[src/rtl/fifo_stream_reader.sv]
// Pulls words from a registered-output FIFO into a 2-entry buffer and presents them as a valid/ready stream.
// Read-to-valid latency is 2 cycles; reads stop when the buffer plus the in-flight read would exceed 2 words.
module fifo_stream_reader #(
  parameter int width   = 8,
  parameter int pkt_len = 4
) (
  input  logic             clk_i,
  input  logic             reset_ni,
  input  logic             enable_i,
  input  logic             flush_i,
  input  logic             fifo_empty_i,
  input  logic             fifo_full_i,
  input  logic             fifo_wr_en_i,
  input  logic [width-1:0] fifo_dout_i,
  output logic             fifo_rd_en_o,
  output logic             m_valid_o,
  input  logic             m_ready_i,
  output logic [width-1:0] m_data_o,
  output logic             m_last_o,
  output logic [15:0]      beats_o
);

  localparam logic [7:0] last_idx = 8'(pkt_len - 1);

  logic [1:0]       count_q;
  logic             pending_q;
  logic             run_q;
  logic [width-1:0] head_q;
  logic [width-1:0] tail_q;
  logic [7:0]       idx_q;
  logic [15:0]      beats_q;
  logic             pop;
  logic             capture;
  logic [2:0]       occ;

  assign m_valid_o = (count_q != 2'd0);
  assign m_data_o  = head_q;
  assign m_last_o  = m_valid_o && (idx_q == last_idx);
  assign beats_o   = beats_q;

  // A flush cycle neither pops nor captures.
  assign pop     = m_valid_o && m_ready_i && !flush_i;
  assign capture = pending_q && !flush_i;
  assign occ     = {1'b0, count_q} + {2'b00, pending_q};

  // run_q holds off the first read until one edge after reset release; a full FIFO
  // ignores a read that coincides with a write, so that case is suppressed.
  assign fifo_rd_en_o = run_q && enable_i && !flush_i && !fifo_empty_i
                        && !(fifo_full_i && fifo_wr_en_i)
                        && (occ < (3'd2 + {2'b00, m_valid_o && m_ready_i}));

  always_ff @(posedge clk_i or negedge reset_ni) begin
    if (!reset_ni) begin
      run_q     <= 1'b0;
      pending_q <= 1'b0;
      count_q   <= 2'd0;
      head_q    <= '0;
      tail_q    <= '0;
      idx_q     <= 8'd0;
      beats_q   <= 16'd0;
    end else begin
      run_q     <= 1'b1;
      pending_q <= fifo_rd_en_o;
      if (flush_i) begin
        count_q <= 2'd0;
        idx_q   <= 8'd0;
      end else begin
        count_q <= count_q - {1'b0, pop} + {1'b0, capture};
        if (pop) begin
          idx_q   <= (idx_q == last_idx) ? 8'd0 : idx_q + 8'd1;
          beats_q <= beats_q + 16'd1;
        end
        case ({pop, capture})
          2'b10: head_q <= tail_q;
          2'b01: begin
            if (count_q == 2'd0) head_q <= fifo_dout_i;
            else                 tail_q <= fifo_dout_i;
          end
          2'b11: begin
            if (count_q == 2'd2) begin
              head_q <= tail_q;
              tail_q <= fifo_dout_i;
            end else begin
              head_q <= fifo_dout_i;
            end
          end
          default: ;
        endcase
      end
    end
  end

endmodule

[config.mk]
export PLATFORM = ihp-sg13g2
export DESIGN_NAME = fifo_stream_reader
export DESIGN_NICKNAME = d
export VERILOG_FILES = /design/src/rtl/fifo_stream_reader.sv
export SDC_FILE = /design/constraint.sdc
export NUM_CORES = 1
export LEC_CHECK = 0
export ABC_AREA = 1
export BUFFER_PORTS_ARGS = -buffer_cell sg13g2_buf_2
export CAP_MARGIN = 20
export CORE_MARGIN = 17
export CORE_UTILIZATION = 50
export CTS_BUF_LIST = sg13g2_buf_4
export CTS_CLUSTER_SIZE = 8
export DETAILED_ROUTE_END_ITERATION = 8
export PLACE_DENSITY = 0.83
export SLEW_MARGIN = 15
export SYNTH_ARGS = -nofsm -noshare
export SYNTH_HDL_FRONTEND = slang
export SYNTH_SLANG_ARGS = --single-unit
[constraint.sdc]
create_clock -name clk_i -period 3 [get_ports clk_i]
set_input_delay 0.15 -clock clk_i [delete_from_list [all_inputs] [get_ports clk_i]]
set_output_delay 0.15 -clock clk_i [all_outputs]
set_load 0.01 [all_outputs]
==> run_results.csv, run 1 <==
group,metric,value,unit
sta,finalSetupViolCount,0,
sta,hold_viol,0,
sta,fin_tns_setup,0,ns
pwr,ir_drop,1556,uV
layout,area_growth,16.39,%
pwr,p_per_area,317.9,nW/um^2
setup_path,critical_path_class,"reg -> reg",
synthesis,ys_ff_latch,44,
global_routing,grtUsageTotal,5.952,%
min_path,hold_class,"in -> reg",
layout,drive_gt1_share,21.13,%
setup_path,end_kind,"flop",
die,die_w,119.0,um
setup_path,crit_path_end,"beats_o[14]",
synthesis,syn_nets,218,
layout,nNetsFinal,279,
drt,remaining_drc_errors,0,
cts,path_clk_slew,0.04,ns
placement,routabilityCongestion,0.4710,
synthesis,synthDominantCellAreaShare,59.73,%
setup_path,rrSetupSlack,1.56,ns
cts,cts_max_path_buffers,2,
synthesis,synth_top_area_cell,"dfrbpq_1",
cts,clock_sinks,44,
drt,via_count,1488,
cts,postCtsSetupBuffers,0,
setup_path,cp_data_arrival_time,1.54,ns
setup_path,crit_cells,8,
synthesis,syn_avg_cell_area,17.87,um^2
setup_path,r2r-end,"beats_o[14]",
layout,fin_util,62.64,%
synthesis,syn-cell-area,3609,um^2
layout,regArea,2156,um^2
status,status,"finished clean",
pwr,p_leak,178.0,nW
synthesis,synthMuxAreaShare,4.023,%
synthesis,synth_area_leaders,"dfrbpq_1, nand2_1, inv_1",
synthesis,synth_comb_area_leader,"simple AND/OR/NAND/NOR gates",
setup_path,rr_worst_depth,8,
layout,num_antenna_cells,0,
sta,final.setup_skew,0.003031,ns
cts,cts_inserted_buffers,9,
setup_path,path_buf_inv,0,
drt,drt_wl_total,5683,um
setup_path,path_cells,"nor2_2 > nor2_2 > nand2_2 > nor3_2 > nand4_1 > nor3_2 > nand3_1 > xnor2_1",
die,core,6706,um^2
sta,rsz0062_at_grt,"false",
layout,final_common_cell,"dfrbpq_1",
sta,tightest_slew,0.4576,ns
global_routing,grt_overflow,0,
drt,first_pass_iters,4,
global_routing,grt_max_degree,9,
synthesis,synth_compound_area_share,9.040,%
sta,drv_slew,0,
placement,io_buffers,42,
die,dieArea,14150,um^2
die,start_util,53.81,%
synthesis,synth-simple-area-share,15.34,%
setup_path,crit_family,"simple AND/OR/NAND/NOR gates",
global_routing,grt_pass1_vias,1588,
global_routing,antenna_found_initial,0,
die,fp-row-count,21,
cts,htreeDepth,3,
cts,cts_root_buffer,"buf_4",
drt,drt_iter0_markers,96,
sta,min_period,1.437,ns
setup_path,critPathLaunch,"count_q[1]",
setup_path,slowest_delay,0.23,ns
setup_path,startpoint_type,"flop",
sta,fmax,0.6958,GHz
cts,ctsResizeCount,0,
die,dieHeight,119.0,um
synthesis,seq_area_frac_synth,59.73,%
drt,ant_nets,0,
placement,hpwlAfterDp,4487,um
synthesis,syn_inst,202,
die,ioPinCount,43,
cts,cts_tree,"built",
layout,layout_common_cells,"dfrbpq_1, buf_2, inv_1, nand2_1, a21oi_1",
cts,hold_buffers,0,
global_routing,grt_pass1_wl,9460,um
die,tap_cells,0,
setup_path,r2r_start,"count_q[1]",
setup_path,worst-endpoint-required,3.11,ns
drt,avgViaCountPerCell,5.615,
layout,fill_cells,339,
sta,min_period_over_period,47.91,%
layout,multi_input_area,1257,um^2
setup_path,path_max_fanout,7,
flow_run,max-cap-violations,0,
setup_path,slowest_stage,"dfrbpq_1",
synthesis,ys_warn_count,1,
cts,clock_latency,0.22,ns
sta,drv_fanout,0,
drt,wl_per_cell,21.45,um
synthesis,synth_xor_area_share,6.436,%
synthesis,yosysUniqueCellTypes,22,
sta,relSlewSlack,81.75,%
==> metal layers <==
| metal | part of all wire, % | track usage [%] | vias up | routed length, um |
|---|---|---|---|---|
| Metal5 | 0 | 0 | - | 0 |
| Metal4 | 1.5 | 0 | 0 | 83 |
| Metal3 | 42 | 8.954 | 19 | 2402 |
| Metal2 | 56 | 15.66 | 647 | 3198 |
| Metal1 | - | - | 822 | - |
==> flip-flops by register name (all words and copies together) (netlist names) <==
signal and flops:
beats_o 16, count_q 2, idx_q 8, m_data_o 8, pending_q 1, run_q 1
tail_q 8
==> where the power goes <==
group | switching [mW] | internal, mW
Sequential | 0.0360 | 0.904
Clock | 0.123 | 0.114
Combinational | 0.0781 | 0.0798
==> worst register-to-register path, delay by kind of cell, from the launching register on <==
kind / cells / stage delay [ns]
and+or+nand+nor: 7 / 0.97
DFF: 1 / 0.23
xor gates and xnor gates: 1 / 0.11
==> layout make-up <==
cell class	instances	share of cell area (%)
flip-flops and latches	44	51.32
multi-input cells	123	29.94
repair buffers	52	10.80
inverters	32	4.147
clock buffers	9	3.110
clock inverters	4	0.5184
tie cells	1	0.1728
==> Yosys cell counts <==
master and instances:
a21oi_1 14, a22oi_1 10, buf_1 2, dfrbpq_1 44, inv_1 32, mux2_1 8
nand2_1 25, nand2_2 1, nand2b_1 2, nand3_1 7, nand3b_1 1, nand4_1 3
nor2_1 13, nor2_2 2, nor2b_1 3, nor3_1 4, nor3_2 2, nor4_1 2
o21ai_1 10, tiehi 1, xnor2_1 10, xor2_1 6
==> how the worst min path moves through the flow <==
stage,start,to,slack [ns],cells after the start
after global placement,beats_o[15],beats_o[15],0.27,1
after CTS,flush_i,count_q[0],0.04,2
after detailed placement,beats_o[15],beats_o[15],0.27,1
after global routing,flush_i,count_q[0],0.03,2
final,flush_i,count_q[0],0.05,2
after floorplan,flush_i,count_q[0],0.20,1
==> through the flow <==
step	hold WS, ns	power (mW)	setup WS (ns)	cell area, um^2	cells
after global routing	0.02744	1.394	1.425	4200	265
after CTS	0.03564	1.349	1.560	4200	265
after global placement	0.2712	1.105	1.633	4048	252
after detailed placement	0.2721	1.110	1.563	4048	252
final	0.04789	1.335	1.563	4200	265
after floorplan	0.2027	1.018	1.656	3609	202
==> cells by family after synthesis <==
logic type | count (synthesis)
compound gates | 34
xor+xnor | 16
buf+inv | 34
flops | 44
mux | 8
other cells | 1
simple gates | 65
Power figures use the tool's default switching activity.
==> run 2: changes to the inputs <==
- PLACE_DENSITY: 0.83 -> 0.86
- clock period: 3 -> 1.2 ns (I/O delays scaled with it)
==> run 2 against run 1 <==
Net effect: the run now ends with negative setup slack unresolved; register-to-register slack got worse by 1.6 ns; die area unchanged; clock skew up 0.0049 ns; worst setup slack lost 1.6 ns; clock power increased to 2.6 times the previous value; sequential share of layout area is 3.1 points lower; via count up 8.3%; wire length up 9.3%; combinational power grew to 3.0 times the previous value; critical path depth grew 1; global-route usage increased by 0.44 points; critical endpoint is now beats_o[13].
==> run_results.csv, run 2 (same netlist as run 1, synthesis figures left out) <==
group,metric,value,unit
layout,final_common_cell,"buf_2",
sta,relSlewSlack,90.80,%
layout,design_area,4485,um^2
setup_path,crit_family,"simple AND/OR/NAND/NOR gates",
layout,regArea,2163,um^2
sta,finalSetupViolCount,4,
global_routing,grt_pass1_wl,9943,um
die,ioPinCount,43,
layout,fill_cells,310,
drt,via_count,1611,
drt,drt_iter0_markers,92,
setup_path,worst-endpoint-required,1.31,ns
layout,largest_reg_flops,16,
cts,cts_root_buffer,"buf_4",
status,violations,"negative setup slack",
drt,ant_nets,0,
die,die_w,119.0,um
pwr,p_per_area,763.6,nW/um^2
setup_path,path_buf_inv,1,
sta,min_period_over_period,103.2,%
placement,dpl-instance-area,4202,um^2
drt,remaining_drc_errors,0,
placement,hpwlAfterDp,4911,um
layout,area_growth,24.28,%
setup_path,path_max_fanout,4,
setup_path,rr_worst_depth,9,
cts,clock_latency,0.23,ns
global_routing,grtUsageTotal,6.395,%
cts,path_clk_slew,0.05,ns
drt,wl_per_cell,21.19,um
die,fp-row-count,21,
layout,nNetsFinal,304,
sta,drv_slew,0,
sta,fin_ws,-0.03824,ns
layout,drive_gt1_share,24.57,%
sta,fmax,0.8076,GHz
placement,routabilityCongestion,0.4709,
sta,final.setup_skew,0.007906,ns
setup_path,path_cells,"nand2_2 > nor3_2 > nand3_1 > nor3_2 > nand4_1 > nor3_2 > buf_1 > nand2_2 > xnor2_1",
global_routing,antenna_found_initial,0,
status,status,"complete, but fails checks",
setup_path,slowest_delay,0.19,ns
die,core,6706,um^2
min_path,whs_endpoint,"tail_q[3]",
min_path,min_path_cells,2,
global_routing,grt_max_degree,9,
sta,min_period,1.238,ns
sta,hold_viol,0,
global_routing,grt_pass1_vias,1663,
sta,rsz0062_at_grt,"true",
die,dieHeight,119.0,um
setup_path,end_kind,"flop",
setup_path,r2r-end,"beats_o[13]",
setup_path,crit_path_frequent_cell,"nor3_2",
cts,cts_max_path_buffers,2,
layout,layout_common_cells,"buf_2, dfrbpq_1, inv_1, buf_1, nand2_1",
min_path,min_from,"fifo_dout_i[3]",
min_path,hold_class,"in -> reg",
setup_path,cp_data_arrival_time,1.35,ns
cts,cts_tree,"built",
drt,avgViaCountPerCell,5.498,
drt,drt_wl_total,6209,um
cts,clock_sinks,44,
drt,first_pass_iters,4,
die,dieArea,14150,um^2
cts,cts_inserted_buffers,9,
pwr,ir_drop,7126,uV
flow_run,max-cap-violations,0,
die,tap_cells,0,
setup_path,startpoint_type,"flop",
setup_path,r2r_start,"beats_o[1]",
cts,htreeDepth,3,
sta,tightest_slew,0.2308,ns
global_routing,grt_overflow,0,
layout,num_antenna_cells,0,
layout,fin_util,66.88,%
setup_path,slowest_stage,"dfrbpq_2",
placement,io_buffers,42,
sta,hold_ws,0.03458,ns
layout,multi_input_area,1290,um^2
die,start_util,53.81,%
pwr,p_leak,167.0,nW
setup_path,rrSetupSlack,-0.04,ns
setup_path,critical_path_class,"reg -> reg",
sta,drv_fanout,0,
run 2: cell count changes in the layout (fill, tap and decap cells not counted), sizes merged:
| cell | before | now |
|---|---|---|
| dlygate4sd3 | 0 | 2 |
| inv | 36 | 39 |
| buf | 61 | 84 |
run 2: stage by stage:
step                worst slack (ns)  std cells  setup TNS (ns)  power [mW]
floorplan                    -0.1255        202         -0.3819       2.547
global placement             0.02849        270               0       2.787
detailed placement          -0.04415        270        -0.07412       2.805
CTS                        -0.008745        291       -0.008745       3.440
global route                 -0.1318        293         -0.4940       3.574
finish                      -0.03824        293         -0.1011       3.425
run 2: layout make-up:
class                           instances  share of cell area (%)
Sequential cell                        44                   48.22
Multi-Input combinational cell        123                   28.76
Timing Repair Buffer                   77                   15.17
Inverter                               32                   3.924
Clock buffer                            9                   2.913
Clock inverter                          7                  0.8495
Tie cell                                1                  0.1618
run 2: worst reg2reg max path, delay by kind of cell, from the launching register on:
family,cells,stage delay (ns)
and+or+nand+nor,7,0.72
DFF,1,0.19
buffers and inverters,1,0.11
xor gates and xnor gates,1,0.09
run 2: worst max path at each step:
stage | from | to | slack [ns] | cells after the start
floorplan | count_q[1] | beats_o[14] | -0.13 | 8
global placement | beats_o[1] | beats_o[14] | 0.03 | 8
detailed placement | beats_o[1] | beats_o[14] | -0.04 | 8
CTS | beats_o[1] | beats_o[14] | -0.009 | 8
global route | beats_o[2] | beats_o[14] | -0.13 | 8
finish | beats_o[1] | beats_o[13] | -0.04 | 9
run 2: timing repair:
action,CTS,global route
endpoints found under the setup margin,3,9
pin swaps,6,6
hold buffers,2,0
gates resized for setup,2,10
endpoints found under the hold margin,2,0
setup buffers,3,2
run 2: layer usage:
layer | part of all wire, % | track usage, % | vias up | wire length [um]
Metal4 | 2.5 | 0 | 0 | 158
Metal2 | 56 | 17.23 | 710 | 3471
Metal3 | 42 | 9.311 | 25 | 2579
Metal1 | - | - | 876 | -
Metal5 | 0 | 0 | - | 0
run 2: where the power goes:
group	switching [mW]	internal, mW	total [mW]
Clock	0.327	0.293	0.620
Combinational	0.241	0.234	0.475
Sequential	0.0650	2.26	2.33
Total	0.633	2.79	3.42
==> run 3: changes to the inputs <==
- clock period: 1.2 -> 1.1 ns (I/O delays scaled with it)
==> run 3 against run 2 <==
Net effect: the run still ends with negative setup slack unresolved; critical endpoint is now beats_o[15]; via count up 6.1%; largest cell class unchanged; die area unchanged; clock-buffer cell count unchanged; sequential power up 9.0%; power up 9.7%; cell area up 1.8%; register-to-register slack worse by 0.09 ns.
==> run_results.csv, run 3 (same netlist as run 1, synthesis figures left out) <==
group,metric,value,unit
layout,area_growth,26.55,%
status,status,"complete, but fails checks",
placement,placed_cells,275,
min_path,min_path_cells,2,
pwr,ir_drop,4606,uV
pwr,pwr-share-clk,18.3,%
setup_path,rr_worst_depth,8,
drt,remaining_drc_errors,0,
min_path,hold_class,"in -> reg",
drt,via_count,1709,
die,ioPinCount,43,
placement,routabilityCongestion,0.4730,
die,die_w,119.0,um
sta,hold_viol,0,
global_routing,grt_max_degree,9,
sta,finalSetupViolCount,7,
layout,final_common_cell,"buf_2",
pwr,seqPwrFrac,67.7,%
die,fp-row-count,21,
pwr,finalPower,3.757,mW
cts,clock_latency,0.23,ns
sta,fmax,0.8142,GHz
drt,ant_nets,0,
sta,fin_ws,-0.1282,ns
flow_run,max-cap-violations,0,
global_routing,grt_overflow,0,
placement,post-place-ws,-0.1295,ns
cts,cts_root_buffer,"buf_4",
pwr,combinationalPowerShare,13.9,%
setup_path,cp_data_arrival_time,1.33,ns
layout,fill_cells,305,
placement,hpwlAfterDp,5044,um
setup_path,startpoint_type,"flop",
layout,num_antenna_cells,0,
cts,clock_sinks,44,
sta,min_period_over_period,111.7,%
sta,tightest_slew,0.2307,ns
global_routing,grt_pass1_wl,11110,um
die,core,6706,um^2
sta,drv_fanout,0,
die,start_util,53.81,%
cts,path_clk_slew,0.05,ns
sta,min_period,1.228,ns
setup_path,end_kind,"flop",
setup_path,path_max_fanout,4,
pwr,switching_share,18.92,%
sta,drv_slew,0,
sta,final.setup_skew,0.006590,ns
layout,fin_util,68.10,%
global_routing,antenna_found_initial,0,
layout,drive_gt1_share,24.51,%
layout,layout_common_cells,"buf_2, buf_1, dfrbpq_1, inv_1, nand2_1",
pwr,p_per_area,822.6,nW/um^2
status,violations,"negative setup slack",
setup_path,critical_path_class,"reg -> reg",
drt,drt_wl_total,6670,um
cts,cts_tree,"built",
die,dieArea,14150,um^2
placement,io_buffers,42,
die,dieHeight,119.0,um
pwr,intPower,3.046,mW
global_routing,grt_pass1_vias,1763,
layout,nNetsFinal,317,
drt,first_pass_iters,4,
pwr,p_leak,162.8,nW
cts,htreeDepth,3,
sta,rsz0062_at_grt,"true",
drt,drt_iter0_markers,121,
setup_path,worst-endpoint-required,1.20,ns
drt,avgViaCountPerCell,5.585,
global_routing,grtUsageTotal,6.948,%
cts,cts_max_path_buffers,2,
layout,largest_reg_flops,16,
sta,relSlewSlack,90.80,%
die,tap_cells,0,
pwr,p_sw,710.8,uW
drt,wl_per_cell,21.80,um
sta,hold_ws,0.03365,ns
layout,layoutNonFillerInstCount,306,
cts,cts_inserted_buffers,9,
## run 3: cell types whose count changed in the layout (fill, tap and decap cells not counted), sizes merged
cell	before	now
buf	84	98
dlygate4sd3	2	1
## run 3: worst paths after layout
| check | startpoint | to | slack [ns] |
|---|---|---|---|
| min in group asynchronous | reset_ni | beats_o[7] | 0.16 |
| worst max-delay path | count_q[1] | beats_o[15] | -0.13 |
| worst max register to register | count_q[1] | beats_o[15] | -0.13 |
| max in group asynchronous | reset_ni | tail_q[7] | 0.74 |
| worst min register to register | beats_o[15] | beats_o[15] | 0.29 |
| worst min-delay path | fifo_dout_i[5] | tail_q[5] | 0.03 |
## run 3: cell type report
type | instances | area, um^2 | area share [%]
Timing Repair Buffer | 90 | 753.0 | 16.49
Inverter | 32 | 177.8 | 3.894
Tie cell | 1 | 7.258 | 0.1589
Clock inverter | 7 | 38.10 | 0.8343
Multi-Input combinational cell | 123 | 1295 | 28.37
Clock buffer | 9 | 130.6 | 2.861
Sequential cell | 44 | 2165 | 47.40
## run 3: routing by layer
metal | track usage, % | up-vias | part of all wire [%] | routed length (um)
Metal1 | - | 904 | - | -
Metal2 | 18.30 | 751 | 56 | 3759
Metal3 | 10.43 | 54 | 40 | 2641
Metal4 | 0 | 0 | 4.0 | 268
Metal5 | 0 | - | 0 | 0
## run 3: critical path, cell delays in order (launching register included)
cell and delay, ns:
dfrbpq_2 0.20, nor2_2 0.04, nor2_2 0.08, nand2_2 0.10, nor3_2 0.12, nand4_1 0.15, nor3_2 0.17, nand3_1 0.13
xnor2_1 0.12
## run 3: through the flow
| step | setup TNS, ns | area (um^2) |
|---|---|---|
| final | -0.5006 | 4567 |
| after global routing | -1.519 | 4567 |
| after CTS | -0.3324 | 4509 |
| after detailed placement | -0.4347 | 4224 |
| after global placement | -0.2568 | 4224 |
| after floorplan | -0.8827 | 3614 |
## run 3: timing repair
| item | CTS | global route |
|---|---|---|
| resized for setup | 6 | 9 |
| setup buffers | 10 | 4 |
| endpoints found under the setup margin | 8 | 23 |
| cloned | 0 | 0 |
| endpoints found under the hold margin | 1 | 0 |
| pin swaps | 5 | 5 |
| hold buffers | 1 | 0 |
## run 3: power by group through the flow
stage               Combinational, mW  Clock (mW)  Sequential, mW
floorplan                       0.163           0            2.62
finish                          0.523       0.689            2.54
detailed placement              0.498           0            2.57
global placement                0.489           0            2.55
CTS                             0.528       0.705            2.54
global route                    0.595       0.773            2.57
